**src/rtl/mem_rd_stream.sv**
```systemverilog
// mem_rd_stream: reads a burst of consecutive words from an 8x1024 synchronous
// memory and presents them as a valid/ready stream. A 2-entry buffer plus a
// bypass from the memory read port absorbs the read latency. Reads are credit
// limited, so downstream back-pressure never overflows the buffer.
module mem_rd_stream (
  input  logic        clk,
  input  logic        reset,
  input  logic        start,
  input  logic [9:0]  base_addr,
  input  logic [10:0] len,
  output logic [9:0]  mem_addr,
  output logic        mem_wr,
  input  logic [7:0]  mem_d_o,
  output logic [7:0]  m_data,
  output logic        m_valid,
  input  logic        m_ready,
  output logic        m_last,
  output logic        busy,
  output logic        done
);

  typedef enum logic [1:0] {
    IDLE = 2'd0,
    RUN  = 2'd1,
    FIN  = 2'd2
  } state_t;

  state_t      state, state_nxt;

  logic [10:0] len_req;     // requested length clamped to 1024
  logic [10:0] len_eff;     // latched effective burst length
  logic [10:0] issue_left;  // reads not yet issued
  logic [10:0] beat_cnt;    // index of the beat at the stream head
  logic [9:0]  next_addr;   // address of the next read to issue

  // rd_p1: an address sits in mem_addr and is sampled by the memory on the
  // next edge. rd_p2: that read's data is on mem_d_o during this cycle.
  logic        rd_p1, rd_p2;

  logic [7:0]  buf_q [2];
  logic        wr_ptr, rd_ptr;
  logic [1:0]  count;

  logic        pop, issue, push, drain;
  logic [2:0]  credit;

  assign len_req = (len > 11'd1024) ? 11'd1024 : len;
  assign mem_wr  = 1'b0;
  assign busy    = (state != IDLE);
  assign done    = (state == FIN);

  // The head of the stream is the oldest buffered word, or the word arriving
  // from memory when the buffer is empty. Both sources are register-timed, so
  // m_valid never depends on m_ready.
  assign m_valid = (count != 2'd0) || rd_p2;
  assign m_data  = ((count == 2'd0) && rd_p2) ? mem_d_o : buf_q[rd_ptr];
  assign m_last  = m_valid && (beat_cnt == len_eff - 11'd1);
  assign pop     = m_valid && m_ready;

  // Words held plus reads in flight. The beat leaving this cycle returns its
  // credit immediately. That keeps a full-rate stream going with only two
  // credits, and the total committed never exceeds the buffer depth.
  assign credit = {1'b0, count} + {2'b00, rd_p1} + {2'b00, rd_p2};
  assign issue  = (state == RUN) && (issue_left != 11'd0) &&
                  (credit < (pop ? 3'd3 : 3'd2));

  // Arriving data is stored unless it leaves straight through the bypass.
  assign push  = rd_p2 && !(pop && (count == 2'd0));
  assign drain = pop && (count != 2'd0);

  // State register.
  always_ff @(posedge clk) begin
    // NOTE: sequential state uses non-blocking assignments so every register
    // samples values from before the edge, whatever the statement order.
    if (reset) state <= IDLE;
    else       state <= state_nxt;
  end

  // Next-state logic.
  always_comb begin
    // NOTE: the default assignment first means every path assigns state_nxt,
    // so no latch is inferred.
    state_nxt = state;
    unique case (state)
      IDLE: if (start) state_nxt = (len == 11'd0) ? FIN : RUN;
      RUN:  if (pop && m_last) state_nxt = FIN;
      FIN:  state_nxt = IDLE;
      default: state_nxt = IDLE;
    endcase
  end

  // Burst bookkeeping, read issue and the read-latency pipeline.
  always_ff @(posedge clk) begin
    if (reset) begin
      len_eff    <= 11'd0;
      issue_left <= 11'd0;
      beat_cnt   <= 11'd0;
      next_addr  <= 10'd0;
      mem_addr   <= 10'd0;
      rd_p1      <= 1'b0;
      rd_p2      <= 1'b0;
    end else begin
      if ((state == IDLE) && start && (len != 11'd0)) begin
        len_eff    <= len_req;
        issue_left <= len_req;
        beat_cnt   <= 11'd0;
        next_addr  <= base_addr;
      end
      if (issue) begin
        mem_addr   <= next_addr;
        next_addr  <= next_addr + 10'd1;  // wraps 1023 -> 0
        issue_left <= issue_left - 11'd1;
      end
      if (pop) beat_cnt <= beat_cnt + 11'd1;
      rd_p1 <= issue;
      rd_p2 <= rd_p1;
    end
  end

  // Output buffer storage and pointers.
  always_ff @(posedge clk) begin
    // NOTE: the two buffer words are cleared on reset because m_data shows
    // buf_q[rd_ptr] while idle and must read 0 after reset. A larger RAM
    // would not be reset.
    if (reset) begin
      buf_q[0] <= 8'd0;
      buf_q[1] <= 8'd0;
      wr_ptr   <= 1'b0;
      rd_ptr   <= 1'b0;
      count    <= 2'd0;
    end else begin
      if (push) begin
        buf_q[wr_ptr] <= mem_d_o;
        wr_ptr        <= ~wr_ptr;
      end
      if (drain) rd_ptr <= ~rd_ptr;
      count <= count + {1'b0, push} - {1'b0, drain};
    end
  end

endmodule

```
**config.mk**
```make
export PLATFORM = asap7
export DESIGN_NAME = mem_rd_stream
export DESIGN_NICKNAME = d
export VERILOG_FILES = /design/src/rtl/mem_rd_stream.sv
export SDC_FILE = /design/constraint.sdc
export NUM_CORES = 1
export LEC_CHECK = 0
export ABC_AREA = 1
export BUFFER_PORTS_ARGS = -buffer_cell BUFx2_ASAP7_75t_R
export CAP_MARGIN = 20
export CORE_AREA = 1 1 11.7 14.5
export CORNER = TC
export CTS_CLUSTER_DIAMETER = 50
export DETAILED_ROUTE_END_ITERATION = 8
export DIE_AREA = 0 0 12.7 15.5
export HOLD_SLACK_MARGIN = 8.0
export PLACE_DENSITY = 0.7
export SYNTH_ARGS = -nofsm -noshare
export SYNTH_HDL_FRONTEND = slang
export SYNTH_SLANG_ARGS = --single-unit
```
**constraint.sdc**
```tcl
# times in ps, capacitances in fF
create_clock -name clk -period 450 [get_ports clk]
set_input_delay 135 -clock clk [delete_from_list [all_inputs] [get_ports clk]]
set_output_delay 135 -clock clk [all_outputs]
set_load 5 [all_outputs]
```
# ---- Yosys cells after proc, flatten, opt, wreduce, memory -nomap -nowiden
# Memory sizes are Yosys's and may differ from the RTL's. A register that Yosys moved wholly into a read port is not among the register bits.
# Index checks and enable logic that the tools add are counted.
dict set report classes {
  n_lt_le_gt_ge 2
  n_shift 0
  reduce_logical 24
  n_div 0
  add_sub_neg 8
  n_mul 0
  n_eq_ne 5
  bitwise 2
  mux 23
}
# operator count
set op_table {}
lappend op_table {{two-way mux 11 bit} 5}
lappend op_table {{nonzero test 11 bit} 2}
lappend op_table {{subtractor 11 x 1 -> 11 bit, second input constant} 2}
lappend op_table {{two-way mux 10 bit} 2}
lappend op_table {{two-way mux 8 bit} 2}
lappend op_table {{adder 11 x 1 -> 11 bit, second input constant} 1}
lappend op_table {{== test 11 bit} 1}
lappend op_table {{greater-than comparator 11 bit, second input constant} 1}
lappend op_table {{logical AND 1 bit} 11}
lappend op_table {{zero test 11 bit} 1}
lappend op_table {{adder 10 x 1 -> 10 bit, second input constant} 1}
lappend op_table {{two-way mux 1 bit} 10}
lappend op_table {{nonzero test 2 bit} 4}
lappend op_table {{OR reduction 8 bit} 1}
lappend op_table {{two-way mux 2 bit} 3}
lappend op_table {{zero test 2 bit} 2}
lappend op_table {{case mux 2 bit (2 select lines)} 1}
lappend op_table {{adder 2 x 1 -> 3 bit} 1}
lappend op_table {{adder 3 x 1 -> 3 bit} 1}
lappend op_table {{< comparator 3 x 2 -> 1 bit} 1}
lappend op_table {{adder 2 x 1 -> 2 bit} 1}
lappend op_table {{== test 2 x 1 -> 1 bit, second input constant} 1}
lappend op_table {{== test 2 bit, second input constant} 1}
lappend op_table {{inequality test 2 x 1 -> 1 bit, second input constant} 1}
lappend op_table {{6 further kinds} 7}
dict set report totals {
  memories 1
  elab_cells 76
  romBits 0
  ff_bits 61
  inputBits 33
  ramBits 16
  latch_bits 0
}
# name depth word_bits read_ports rd_clocked_by_memory_dff wr line_no
set mem_list {}
lappend mem_list {buf_q 2 8 1 1 2 40} ;# logic [7:0] buf_q [2];

# ---- Depth between registers and ports, before layout
# Gate-level depths: netlist (run 1).
dict set report depth {
  ltp_word 11
  ltp_mapped 11
  mapped_depth_nobuf 10
}

# ---- Worst setup path before layout (run 1)
# Ideal clock, no wire load.
dict set report synth_timing {
  path_type {flip-flop to output port}
  from {register len_eff[0]}
  to {output port m_last}
  n_path_buf 0
  arrival_ps 279.3
  stages_incl_launch_ff 9
  path_slack_ps 35.7
  path_cell_list {DFFHQNx1 NAND2x1 NOR2x1 XOR2x2 XOR2x2 NAND2x1 NOR3x1 NAND2x1 NOR3x1}
}
dict set report synth_via {
  elab_chain_cells 3
}
# element line_no
set synth_rtl {}
lappend synth_rtl {{start, declared} 31} ;# logic [10:0] len_eff;
lappend synth_rtl {{start signal, assigned} 104} ;# len_eff <= len_req;
lappend synth_rtl {{subtractor 11 x 1 -> 11 bit} 57} ;# assign m_last = m_valid && (beat_cnt == len_eff - 11'd1);
lappend synth_rtl {{== test 11 bit} 57}
lappend synth_rtl {{logical AND 1 bit} 57}
lappend synth_rtl {{end, declared} 17} ;# output logic m_last,
# Every way passes these cells.

# ---- Final worst setup path (run 1)
dict set report layout_timing {
  from {register len_eff[1]}
  to {output port m_last}
}
# Same word-level chain as after synthesis.

==> impl_summary.log, run 1 <==
[metrics] setup slack at placement: 14.6 ps
[metrics] Post-synth ARST share: 0
[metrics] Leakage Power: 66.5 nW
[metrics] number of nets in the final layout: 654
[metrics] top cells by area, synth: DFFHQNx1_ASAP7_75t_R, NOR2x1_ASAP7_75t_R, AOI21x1_ASAP7_75t_R
[metrics] Hold Buf Count CTS: 0
[metrics] Layout Skew: 4.27 ps
[metrics] yosys synthesis warning count: 1
[metrics] GR Overflow Total: 0
[metrics] max-slew violation total from the final report: 0
[metrics] Startpoint Class: flip-flop
[metrics] clock tree from TritonCTS: built
[metrics] number of nets with antenna violations after detailed routing: 0
[metrics] Syn Nets: 590
[metrics] n_diodes: 0
[metrics] Max Cap Viol: 0
[metrics] wire length per cell: 1.70 um
[metrics] Highest Clock Rate: 2120 MHz
[metrics] IO buf count: 54
[metrics] cell with the most instances after synthesis: INVx1_ASAP7_75t_R
[metrics] WP data required: 315 ps
[metrics] total wire length after detailed routing: 1230 um
[metrics] syn_area_per_cell: 0.124 um^2
[metrics] number of ports placed on the die boundary: 56
[metrics] post-route core utilization: 0.554
[metrics] share of cells above drive strength 1: 0.280
[metrics] netlist area before placement: 68.9 um^2
[metrics] register area share after synthesis: 0.330
[metrics] worst ir drop on vdd: 3060 uV
[metrics] clock latency on the worst-skew pair: 65 ps
[metrics] total DRC errors in the routed layout: 0
[metrics] Post-Route Hold Slack: 58.0 ps
[metrics] Horiz. Die Dim: 12.7 um
[metrics] pin slew with the least headroom to its limit: 173 ps
[metrics] per-cell via count in the routed design: 6.47
[metrics] total half-perimeter wirelength after legalization and detailed placement: 924 um
[metrics] path class of the lowest-slack min-delay path: reg -> reg
[metrics] instance count of the mapped netlist: 556
[metrics] Power Dens Cells: 9380 nW/um^2
[metrics] Post-synth top flop: DFFHQNx1_ASAP7_75t_R
[metrics] number of fillers in the final layout: 789
[metrics] core box area: 141 um^2
[metrics] Crit path max-delay family: simple AND/OR/NAND/NOR gates
[metrics] area leader, netlist: DFFHQNx1_ASAP7_75t_R
[metrics] kind of capture point of the worst setup path: output port
[metrics] total power: 0.731 mW
[metrics] minimum setup slack among reg-to-reg paths: 65 ps
[metrics] worst max-slew margin expressed relative to the limit: 0.460
[metrics] number of buffers created by CTS: 9
[metrics] drt pass-1 iters: 3
[metrics] vias after detailed routing: 4669
[metrics] Vert. Die Dim: 15.5 um
[metrics] routability congestion estimate from global placement: 0.517
[metrics] worst path cell trace: NAND2x2 > NOR2x2 > XOR2x2 > XOR2x2 > NAND2x1 > NOR3x1 > NAND2x1 > NOR3x1 > BUFx3
[metrics] maximum number of pins on one net before global-route repair: 41
[metrics] top cell type's share of synthesized area: 0.330
[metrics] num rows: 49
[metrics] vias in the first global route: 4518
[metrics] Final setup viols: 1
[metrics] Final Worst Setup Slack: -22.8 ps
[metrics] global-route usage over all layers: 0.0792
[metrics] setup repair after global routing missed its margin: true
[metrics] root buffer selected by CTS: BUFx4_ASAP7_75t_R
[metrics] CP arrival: 338 ps
[metrics] Yosys cell types: 31
[metrics] Clock Tree Buf Depth: 2
[metrics] failing checks: negative setup slack
[metrics] total of flip-flops plus latches after synthesis: 78
[metrics] starting DRC count in detailed routing: 90
[metrics] slowest cell on the critical path: DFFHQNx1_ASAP7_75t_R
[metrics] Final min period: 473 ps
[metrics] global-route wire length before repair: 2040 um
[metrics] largest stage delay on the critical path: 69 ps
[metrics] initial cell density of the core: 0.490
[metrics] Die Outline Area: 197 um^2
[metrics] result of the run: finished with violations
[metrics] Area growth syn-to-layout: 13.0%
[metrics] final-report hold violation count: 0
[metrics] type of the worst setup path: reg -> out
[metrics] maximum level of the CTS H-tree: 3
[metrics] number of sinks handled by clock tree synthesis: 78
[metrics] clock-pin slew on the worst setup and hold paths: 24 ps
[metrics] crit share post-route: 1.05
[metrics] largest fanout on the critical path: 7
[metrics] Commonest cells post-synth: INVx1_ASAP7_75t_R, DFFHQNx1_ASAP7_75t_R, NOR2x1_ASAP7_75t_R
[metrics] Critical path buffers and inverters: 1
## final cells by class
class / instances / area, um^2 / share of cell area
clock buffer: 14 / 2.06 / 0.0264
clock inverter: 1 / 0.0729 / 0.000936
timing repair buffer: 74 / 5.88 / 0.0754
tap: 98 / 2.86 / 0.0367
tie: 1 / 0.0437 / 0.000561
inverter: 87 / 3.86 / 0.0496
sequential: 78 / 22.8 / 0.292
multi-input combinational: 369 / 40.4 / 0.518
## timing repair
item | CTS | global route
setup buffers | 4 | 4
gates resized for setup | 4 | 0
gates cloned | 0 | 0
setup endpoints to repair | 9 | 9
pin swaps | 2 | 1
## final timing paths
kind / from / to / depth (start not counted)
setup reg to reg: rd_p2$_SDFF_PP0_ / next_addr[2]$_SDFFE_PP0P_ / 11
hold reg to reg: mem_addr[1]$_SDFFE_PP0P_ / mem_addr[1]$_SDFFE_PP0P_ / 1
setup / recovery: len_eff[1]$_SDFFE_PP0P_ / m_last / 9
hold / removal: mem_addr[1]$_SDFFE_PP0P_ / mem_addr[1]$_SDFFE_PP0P_ / 1
## metal layers
| metal | vias to the layer above | GRT usage | wire length (um) |
|---|---|---|---|
| M7 | - | 0 | 0 |
| M6 | 0 | 0 | 0 |
| M5 | 0 | 0.0344 | 54 |
| M4 | 46 | 0.0173 | 66 |
| M3 | 172 | 0.163 | 628 |
| M2 | 2521 | 0.169 | 476 |
| M1 | 1930 | - | - |
## state kept, by name (all words and copies together) (netlist names), named ones only
register and count:
beat_cnt 11, rd_p1 1, buf_q 16, state 2
rd_ptr 1, mem_addr 10, len_eff 11, count 2
rd_p2 1, issue_left 11, wr_ptr 1, next_addr 10
## metrics by stage
stage          instances  TNS (ps)  cell area (um^2)
4_1_cts              718     -27.8              77.5
3_3_place_gp         699         0              74.9
5_1_grt              722     -38.9              77.9
2_1_floorplan        556         0              68.9
6_report             722     -22.8              77.9
3_5_place_dp         699         0              74.9
## worst register-to-register path, stage by stage (launching register included)
cell	delay, ps
DFFHQNx2_ASAP7_75t_R	68
BUFx6f_ASAP7_75t_R	25
BUFx3_ASAP7_75t_R	19
FAx1_ASAP7_75t_R	56
OAI22x1_ASAP7_75t_R	27
NAND2x2_ASAP7_75t_R	19
NOR2x2_ASAP7_75t_R	31
INVx5_ASAP7_75t_R	17
NAND2x2_ASAP7_75t_R	38
BUFx3_ASAP7_75t_R	42
AOI21x1_ASAP7_75t_R	16
AOI21x1_ASAP7_75t_R	12
## cells in the final DEF, fill, tap and decap left out, types with 5 or more instances in the layout
master / n
AND2x2_ASAP7_75t_R: 19
AND3x1_ASAP7_75t_R: 19
AO21x1_ASAP7_75t_R: 29
AO22x1_ASAP7_75t_R: 8
AO32x1_ASAP7_75t_R: 8
AOI211x1_ASAP7_75t_R: 9
AOI21x1_ASAP7_75t_R: 43
BUFx2_ASAP7_75t_R: 55
BUFx3_ASAP7_75t_R: 18
BUFx4_ASAP7_75t_R: 9
DFFHQNx1_ASAP7_75t_R: 77
INVx1_ASAP7_75t_R: 86
NAND2x1_ASAP7_75t_R: 56
NAND2x2_ASAP7_75t_R: 5
NAND3x1_ASAP7_75t_R: 11
NOR2x1_ASAP7_75t_R: 59
NOR3x1_ASAP7_75t_R: 8
OA211x2_ASAP7_75t_R: 10
OA21x2_ASAP7_75t_R: 17
OAI21x1_ASAP7_75t_R: 24
OR3x1_ASAP7_75t_R: 5
XNOR2x2_ASAP7_75t_R: 5
XOR2x2_ASAP7_75t_R: 23
## power breakdown
part / internal (mW) / switching (mW) / total (mW)
Sequential: 0.244 / 0.0246 / 0.268
Clock: 0.0893 / 0.0725 / 0.162
Combinational: 0.126 / 0.175 / 0.301
## logic make-up (layout without fill, tap and decap cells)
kind of cell               count (synthesis)  after routing  synth area share
buffers and inverters                    108            176            0.0853
adders and majority gates                  1              1           0.00296
other                                      1              1          0.000635
DFF                                       78             78             0.330
and+or+nand+nor                          190            190             0.268
AOI/OAI and AO/OA                        150            150             0.248
xor gates and xnor gates                  28             28            0.0652
No activity file was read; power rests on OpenSTA's default activity.
==> inputs of run 2 (changes only) <==
--- a/config.mk
+++ b/config.mk
@@ -10,3 +10,3 @@
 export CAP_MARGIN = 20
-export CORE_AREA = 1 1 11.7 14.5
+export CORE_AREA = 1 1 14.5 18
 export CORNER = TC
@@ -14,5 +14,5 @@
 export DETAILED_ROUTE_END_ITERATION = 8
-export DIE_AREA = 0 0 12.7 15.5
+export DIE_AREA = 0 0 15.5 19
 export HOLD_SLACK_MARGIN = 8.0
-export PLACE_DENSITY = 0.7
+export RECOVER_POWER = 25
 export SYNTH_ARGS = -nofsm -noshare
--- a/constraint.sdc
+++ b/constraint.sdc
@@ -4,2 +4,2 @@
 set_output_delay 135 -clock clk [all_outputs]
-set_load 5 [all_outputs]
+set_load 2 [all_outputs]
==> run 2 against run 1 <==
The flow still finishes with violations (negative setup slack). Die area increased by 50%. Combinational power down 6%. First-iteration DRC count is 54% lower. Cell count grew 3.2%. Via count down 0.43%. Power is 1.0% lower. Routed wire length up 9.1%. Fmax down 0.13%. Clock skew up 0.82 ps. Largest power group unchanged. Highest routed layer unchanged.
==> impl_summary.log, run 2 (synthesis results as in run 1) <==
[metrics] result of the run: finished with violations
[metrics] failing checks: negative setup slack
[metrics] worst ir drop on vdd: 2120 uV
[metrics] path class of the lowest-slack min-delay path: reg -> reg
[metrics] clock latency on the worst-skew pair: 66 ps
[metrics] clock-pin slew on the worst setup and hold paths: 28 ps
[metrics] total DRC errors in the routed layout: 0
[metrics] Leakage Power: 66.0 nW
[metrics] vias in the first global route: 4586
[metrics] Total Negative Setup Slacks: -23.4 ps
[metrics] GR Overflow Total: 0
[metrics] number of nets in the final layout: 650
[metrics] WP data required: 315 ps
[metrics] total non-filler cell area in the finished layout: 78.6 um^2
[metrics] number of ports placed on the die boundary: 56
[metrics] CP arrival: 338 ps
[metrics] Max Cap Viol: 0
[metrics] global-route wire length before repair: 2160 um
[metrics] total half-perimeter wirelength after legalization and detailed placement: 1030 um
[metrics] Final min period: 473 ps
[metrics] largest fanout on the critical path: 6
[metrics] maximum level of the CTS H-tree: 3
[metrics] n_diodes: 0
[metrics] Clock Tree Buf Depth: 2
[metrics] IO buf count: 54
[metrics] num rows: 62
[metrics] Final Worst Setup Slack: -23.4 ps
[metrics] number of sinks handled by clock tree synthesis: 78
[metrics] per-cell via count in the routed design: 6.24
[metrics] core box area: 225 um^2
[metrics] setup repair after global routing missed its margin: true
[metrics] crit share post-route: 1.05
[metrics] total wire length after detailed routing: 1340 um
[metrics] Power Dens Cells: 9200 nW/um^2
[metrics] number of fillers in the final layout: 1101
[metrics] start point of the worst min-delay path: mem_addr[8]$_SDFFE_PP0P_
[metrics] maximum number of pins on one net before global-route repair: 41
[metrics] routability congestion estimate from global placement: 0.556
[metrics] number of nets with antenna violations after detailed routing: 0
[metrics] Area growth syn-to-layout: 14.1%
[metrics] vias after detailed routing: 4649
[metrics] Vert. Die Dim: 19 um
[metrics] R2R Path Start: rd_p2$_SDFF_PP0_
[metrics] final-report hold violation count: 0
[metrics] Die Outline Area: 295 um^2
[metrics] Startpoint Class: flip-flop
[metrics] startpoint of the worst setup timing path: len_eff[1]$_SDFFE_PP0P_
[metrics] number of buffers created by CTS: 9
[metrics] root buffer selected by CTS: BUFx4_ASAP7_75t_R
[metrics] type of the worst setup path: reg -> out
[metrics] Horiz. Die Dim: 15.5 um
[metrics] highest-count cells in the layout ignoring fill and taps: INVx1_ASAP7_75t_R, DFFHQNx1_ASAP7_75t_R, NOR2x1_ASAP7_75t_R, NAND2x1_ASAP7_75t_R, BUFx2_ASAP7_75t_R
[metrics] max-slew violation total from the final report: 0
[metrics] Post-DP Area: 75.5 um^2
[metrics] Highest Clock Rate: 2110 MHz
[metrics] starting DRC count in detailed routing: 41
[metrics] worst max-slew margin expressed relative to the limit: 0.229
[metrics] Layout Skew: 5.10 ps
[metrics] number of flip-flops under the largest register name: 16
[metrics] most flop-heavy register: buf_q
[metrics] kind of capture point of the worst setup path: output port
[metrics] share of cells above drive strength 1: 0.277
[metrics] initial cell density of the core: 0.306
[metrics] commonest non-fill, non-tap cell in the layout: INVx1_ASAP7_75t_R
[metrics] wire length per cell: 1.79 um
[metrics] pin slew with the least headroom to its limit: 247 ps
[metrics] drt pass-1 iters: 4
[metrics] Final setup viols: 1
[metrics] clock tree from TritonCTS: built
[metrics] global-route usage over all layers: 0.0563
==> run 2: changes by cell type in the layout (fill, tap and decap cells not counted), sizes merged <==
cell,change
BUF,-7
CKINVDC,+1
INV,+3
==> run 2: cell type report <==
cell class	count	area (um^2)	share of cell area
Tap cell	124	3.62	0.0460
Clock inverter	5	0.744	0.00946
Multi-Input combinational cell	369	40.4	0.513
Inverter	87	3.86	0.0491
Timing Repair Buffer	70	5.44	0.0692
Clock buffer	11	1.79	0.0228
Tie cell	1	0.0437	0.000556
Sequential cell	78	22.8	0.289
==> run 2: routing by layer <==
| metal | global-route usage | vias to the layer above | wire, um |
|---|---|---|---|
| M1 | - | 1923 | - |
| M2 | 0.115 | 2513 | 522 |
| M3 | 0.121 | 165 | 691 |
| M4 | 0.0135 | 48 | 70 |
| M5 | 0.0232 | 0 | 51 |
| M6 | 0 | 0 | 0 |
| M7 | 0 | - | 0 |
==> run 2: timing repair <==
| action | CTS | global route |
|---|---|---|
| cloned | 0 | 0 |
| gates resized for setup | 4 | 0 |
| pin swaps | 2 | 1 |
| hold buffers | 0 | 0 |
| setup buffers | 4 | 2 |
| endpoints found under the setup margin | 9 | 9 |
==> run 2: worst paths after layout <==
kind / end / slack [ps] / cells after the start
worst max-delay path: m_last / -23 / 9
worst min-delay path: mem_addr[8]$_SDFFE_PP0P_ / 58 / 1
worst max register to register: issue_left[8]$_SDFFE_PP0P_ / 60 / 10
worst min register to register: mem_addr[8]$_SDFFE_PP0P_ / 58 / 1
==> run 2: where the power goes <==
group	switching, mW	internal (mW)	total [mW]
Clock	0.0843	0.0875	0.172
Combinational	0.158	0.125	0.283
Sequential	0.0248	0.243	0.268
==> run 2: worst max-delay path, cell delays in order (launching register included) <==
cell and delay, ps:
DFFHQNx1_ASAP7_75t_R 69, NAND2x2_ASAP7_75t_R 26, NOR2x2_ASAP7_75t_R 23, XOR2x2_ASAP7_75t_R 39
XOR2x2_ASAP7_75t_R 30, NAND2x1_ASAP7_75t_R 14, NOR3x1_ASAP7_75t_R 18, NAND2x1_ASAP7_75t_R 16
NOR3x1_ASAP7_75t_R 13, BUFx3_ASAP7_75t_R 22
==> run 2: through the flow <==
stage | hold WS [ps] | setup WS, ps | instances | util | power [mW]
6_report | 57.7 | -23.4 | 745 | 0.349 | 0.723
4_1_cts | 58.7 | -28.5 | 743 | 0.349 | 0.728
3_5_place_dp | 58.0 | 17.9 | 723 | 0.335 | 0.559
3_3_place_gp | 58.8 | 22.9 | 723 | 0.335 | 0.557
5_1_grt | 60.7 | -41.7 | 745 | 0.349 | 0.748
2_1_floorplan | 56.4 | 45.7 | 556 | - | 0.517
==> inputs of run 3 (changes only) <==
- CORE_AREA: 1 1 14.5 18 -> 1 1 10.7 13.3
- DIE_AREA: 0 0 15.5 19 -> 0 0 11.7 14.3
- GPL_TIMING_DRIVEN: default -> 0
- PLACE_DENSITY: default -> 0.82
==> run 3 against run 2 <==
The flow still finishes with violations (negative setup slack). Cell area down 0.98%. Fmax barely moved. Combinational power grew 5%. Die area shrank 43%. Clock power is 31% lower. Register-to-register slack better by 9.9 ps. Critical path depth stayed put. Cell count shrank 3.0%.
==> impl_summary.log, run 3 (synthesis results as in run 1) <==
[metrics] most flop-heavy register: buf_q
[metrics] Hold Buf Count CTS: 0
[metrics] maximum number of pins on one net before global-route repair: 13
[metrics] setup repair after global routing missed its margin: true
[metrics] Horiz. Die Dim: 11.7 um
[metrics] vias in the first global route: 4732
[metrics] M4 wire len: 89 um
[metrics] M3 routed WL: 697 um
[metrics] n_diodes: 0
[metrics] vias after detailed routing: 4747
[metrics] commonest non-fill, non-tap cell in the layout: INVx1_ASAP7_75t_R
[metrics] Final min period: 473 ps
[metrics] clock-pin slew on the worst setup and hold paths: 25 ps
[metrics] setup slack at placement: 10.8 ps
[metrics] total half-perimeter wirelength after legalization and detailed placement: 1000 um
[metrics] CP arrival: 338 ps
[metrics] per-cell via count in the routed design: 6.57
[metrics] worst max-slew margin expressed relative to the limit: 0.741
[metrics] slowest cell on the critical path: DFFHQNx1_ASAP7_75t_R
[metrics] crit share post-route: 1.05
[metrics] Final Worst Setup Slack: -22.9 ps
[metrics] maximum level of the CTS H-tree: 3
[metrics] initial cell density of the core: 0.587
[metrics] num rows: 45
[metrics] result of the run: finished with violations
[metrics] worst ir drop on vdd: 2860 uV
[metrics] worst path cell trace: NAND2x2 > NOR2x2 > XOR2x2 > XOR2x2 > NAND2x1 > NOR3x1 > NAND2x1 > NOR3x1 > BUFx3
[metrics] global-route wire length before repair: 2120 um
[metrics] Vert. Die Dim: 14.3 um
[metrics] path class of the lowest-slack min-delay path: reg -> reg
[metrics] GR Overflow Total: 0
[metrics] Clock Tree Buf Depth: 2
[metrics] final-report hold violation count: 0
[metrics] Final setup viols: 1
[metrics] Max Cap Viol: 0
[metrics] Power Dens Cells: 8730 nW/um^2
[metrics] number of buffers created by CTS: 9
[metrics] failing checks: negative setup slack
[metrics] kind of capture point of the worst setup path: output port
[metrics] final instance count without filler cells: 723
[metrics] number of sinks handled by clock tree synthesis: 78
[metrics] share of cells above drive strength 1: 0.291
[metrics] core box area: 117 um^2
[metrics] starting DRC count in detailed routing: 64
[metrics] routability congestion estimate from global placement: 0.529
[metrics] number of nets with antenna violations after detailed routing: 0
[metrics] wire length per cell: 1.78 um
[metrics] highest-count cells in the layout ignoring fill and taps: INVx1_ASAP7_75t_R, DFFHQNx1_ASAP7_75t_R, BUFx2_ASAP7_75t_R, NOR2x1_ASAP7_75t_R, NAND2x1_ASAP7_75t_R
[metrics] largest fanout on the critical path: 5
[metrics] global-route usage over all layers: 0.0977
[metrics] IO buf count: 53
[metrics] Area growth syn-to-layout: 13.0%
[metrics] WP data required: 315 ps
[metrics] max-slew violation total from the final report: 0
[metrics] wire length the detailed router placed on M2: 457 um
[metrics] Leakage Power: 66.6 nW
[metrics] drt pass-1 iters: 3
[metrics] clock latency on the worst-skew pair: 65 ps
[metrics] Die Outline Area: 167 um^2
[metrics] Crit path max-delay family: simple AND/OR/NAND/NOR gates
[metrics] number of flip-flops under the largest register name: 16
[metrics] root buffer selected by CTS: BUFx4_ASAP7_75t_R
[metrics] largest stage delay on the critical path: 65 ps
[metrics] Layout Skew: 4.99 ps
[metrics] clock tree from TritonCTS: built
[metrics] total wire length after detailed routing: 1290 um
[metrics] number of ports placed on the die boundary: 56
[metrics] Critical path buffers and inverters: 1
[metrics] number of nets in the final layout: 664
[metrics] Startpoint Class: flip-flop
[metrics] placed cells: 699
[metrics] pin slew with the least headroom to its limit: 82.8 ps
[metrics] Highest Clock Rate: 2110 MHz
[metrics] total DRC errors in the routed layout: 0
[metrics] type of the worst setup path: reg -> out
-- run 3: cell type report --
cell class	count	area, um^2
tie cells	1	0.0437
repair buffers	62	4.67
plain buffers	21	2.03
inverters	87	3.88
well taps	90	2.62
clock buffers	11	1.15
flip-flops and latches	78	22.8
multi-input cells	370	40.5
fillers	634	39.6
clock inverters	3	0.248
-- run 3: per-stage QoR --
stage               hold slack, ps   util  instance area (um^2)  setup TNS (ps)  power [mW]
CTS                           58.6  0.663                  77.8           -20.2       0.681
floorplan                     56.4      -                  68.9               0       0.517
finish                        57.5  0.663                  77.9           -22.9       0.680
detailed placement            58.1  0.642                  75.4               0       0.565
global placement              58.2  0.642                  75.4               0       0.560
global route                  60.2  0.663                  77.9           -34.9       0.701
-- run 3: path summary, 6_finish.rpt --
check | from | end | slack, ps | cells past startpoint
worst max-delay path | len_eff[0]$_SDFFE_PP0P_ | m_last | -23 | 9
worst min-delay path | rd_p1$_SDFF_PP0_ | rd_p2$_SDFF_PP0_ | 58 | 1
worst max register to register | rd_p2$_SDFF_PP0_ | issue_left[6]$_SDFFE_PP0P_ | 70 | 10
worst min register to register | rd_p1$_SDFF_PP0_ | rd_p2$_SDFF_PP0_ | 58 | 1
-- run 3: timing repair --
item,in CTS,in global routing
setup buffers,9,0
resized for setup,5,1
setup endpoints to repair,9,9
gates cloned,1,0
pin swaps,1,0
-- run 3: metal layers --
| layer | track usage | vias to the layer above | part of all wire |
|---|---|---|---|
| M5 | 0.0299 | 0 | 0.034 |
| M1 | - | 1950 | - |
| M6 | 0 | 0 | 0 |
| M2 | 0.197 | 2546 | 0.35 |
| M4 | 0.0260 | 52 | 0.069 |
| M3 | 0.216 | 199 | 0.54 |
| M7 | 0 | - | 0 |
-- run 3: where the power goes --
part | leakage, nW | switching, mW | internal (mW)
Clock | 1.63 | 0.0718 | 0.0473
Combinational | 47.6 | 0.167 | 0.130
Sequential | 17.4 | 0.0201 | 0.244
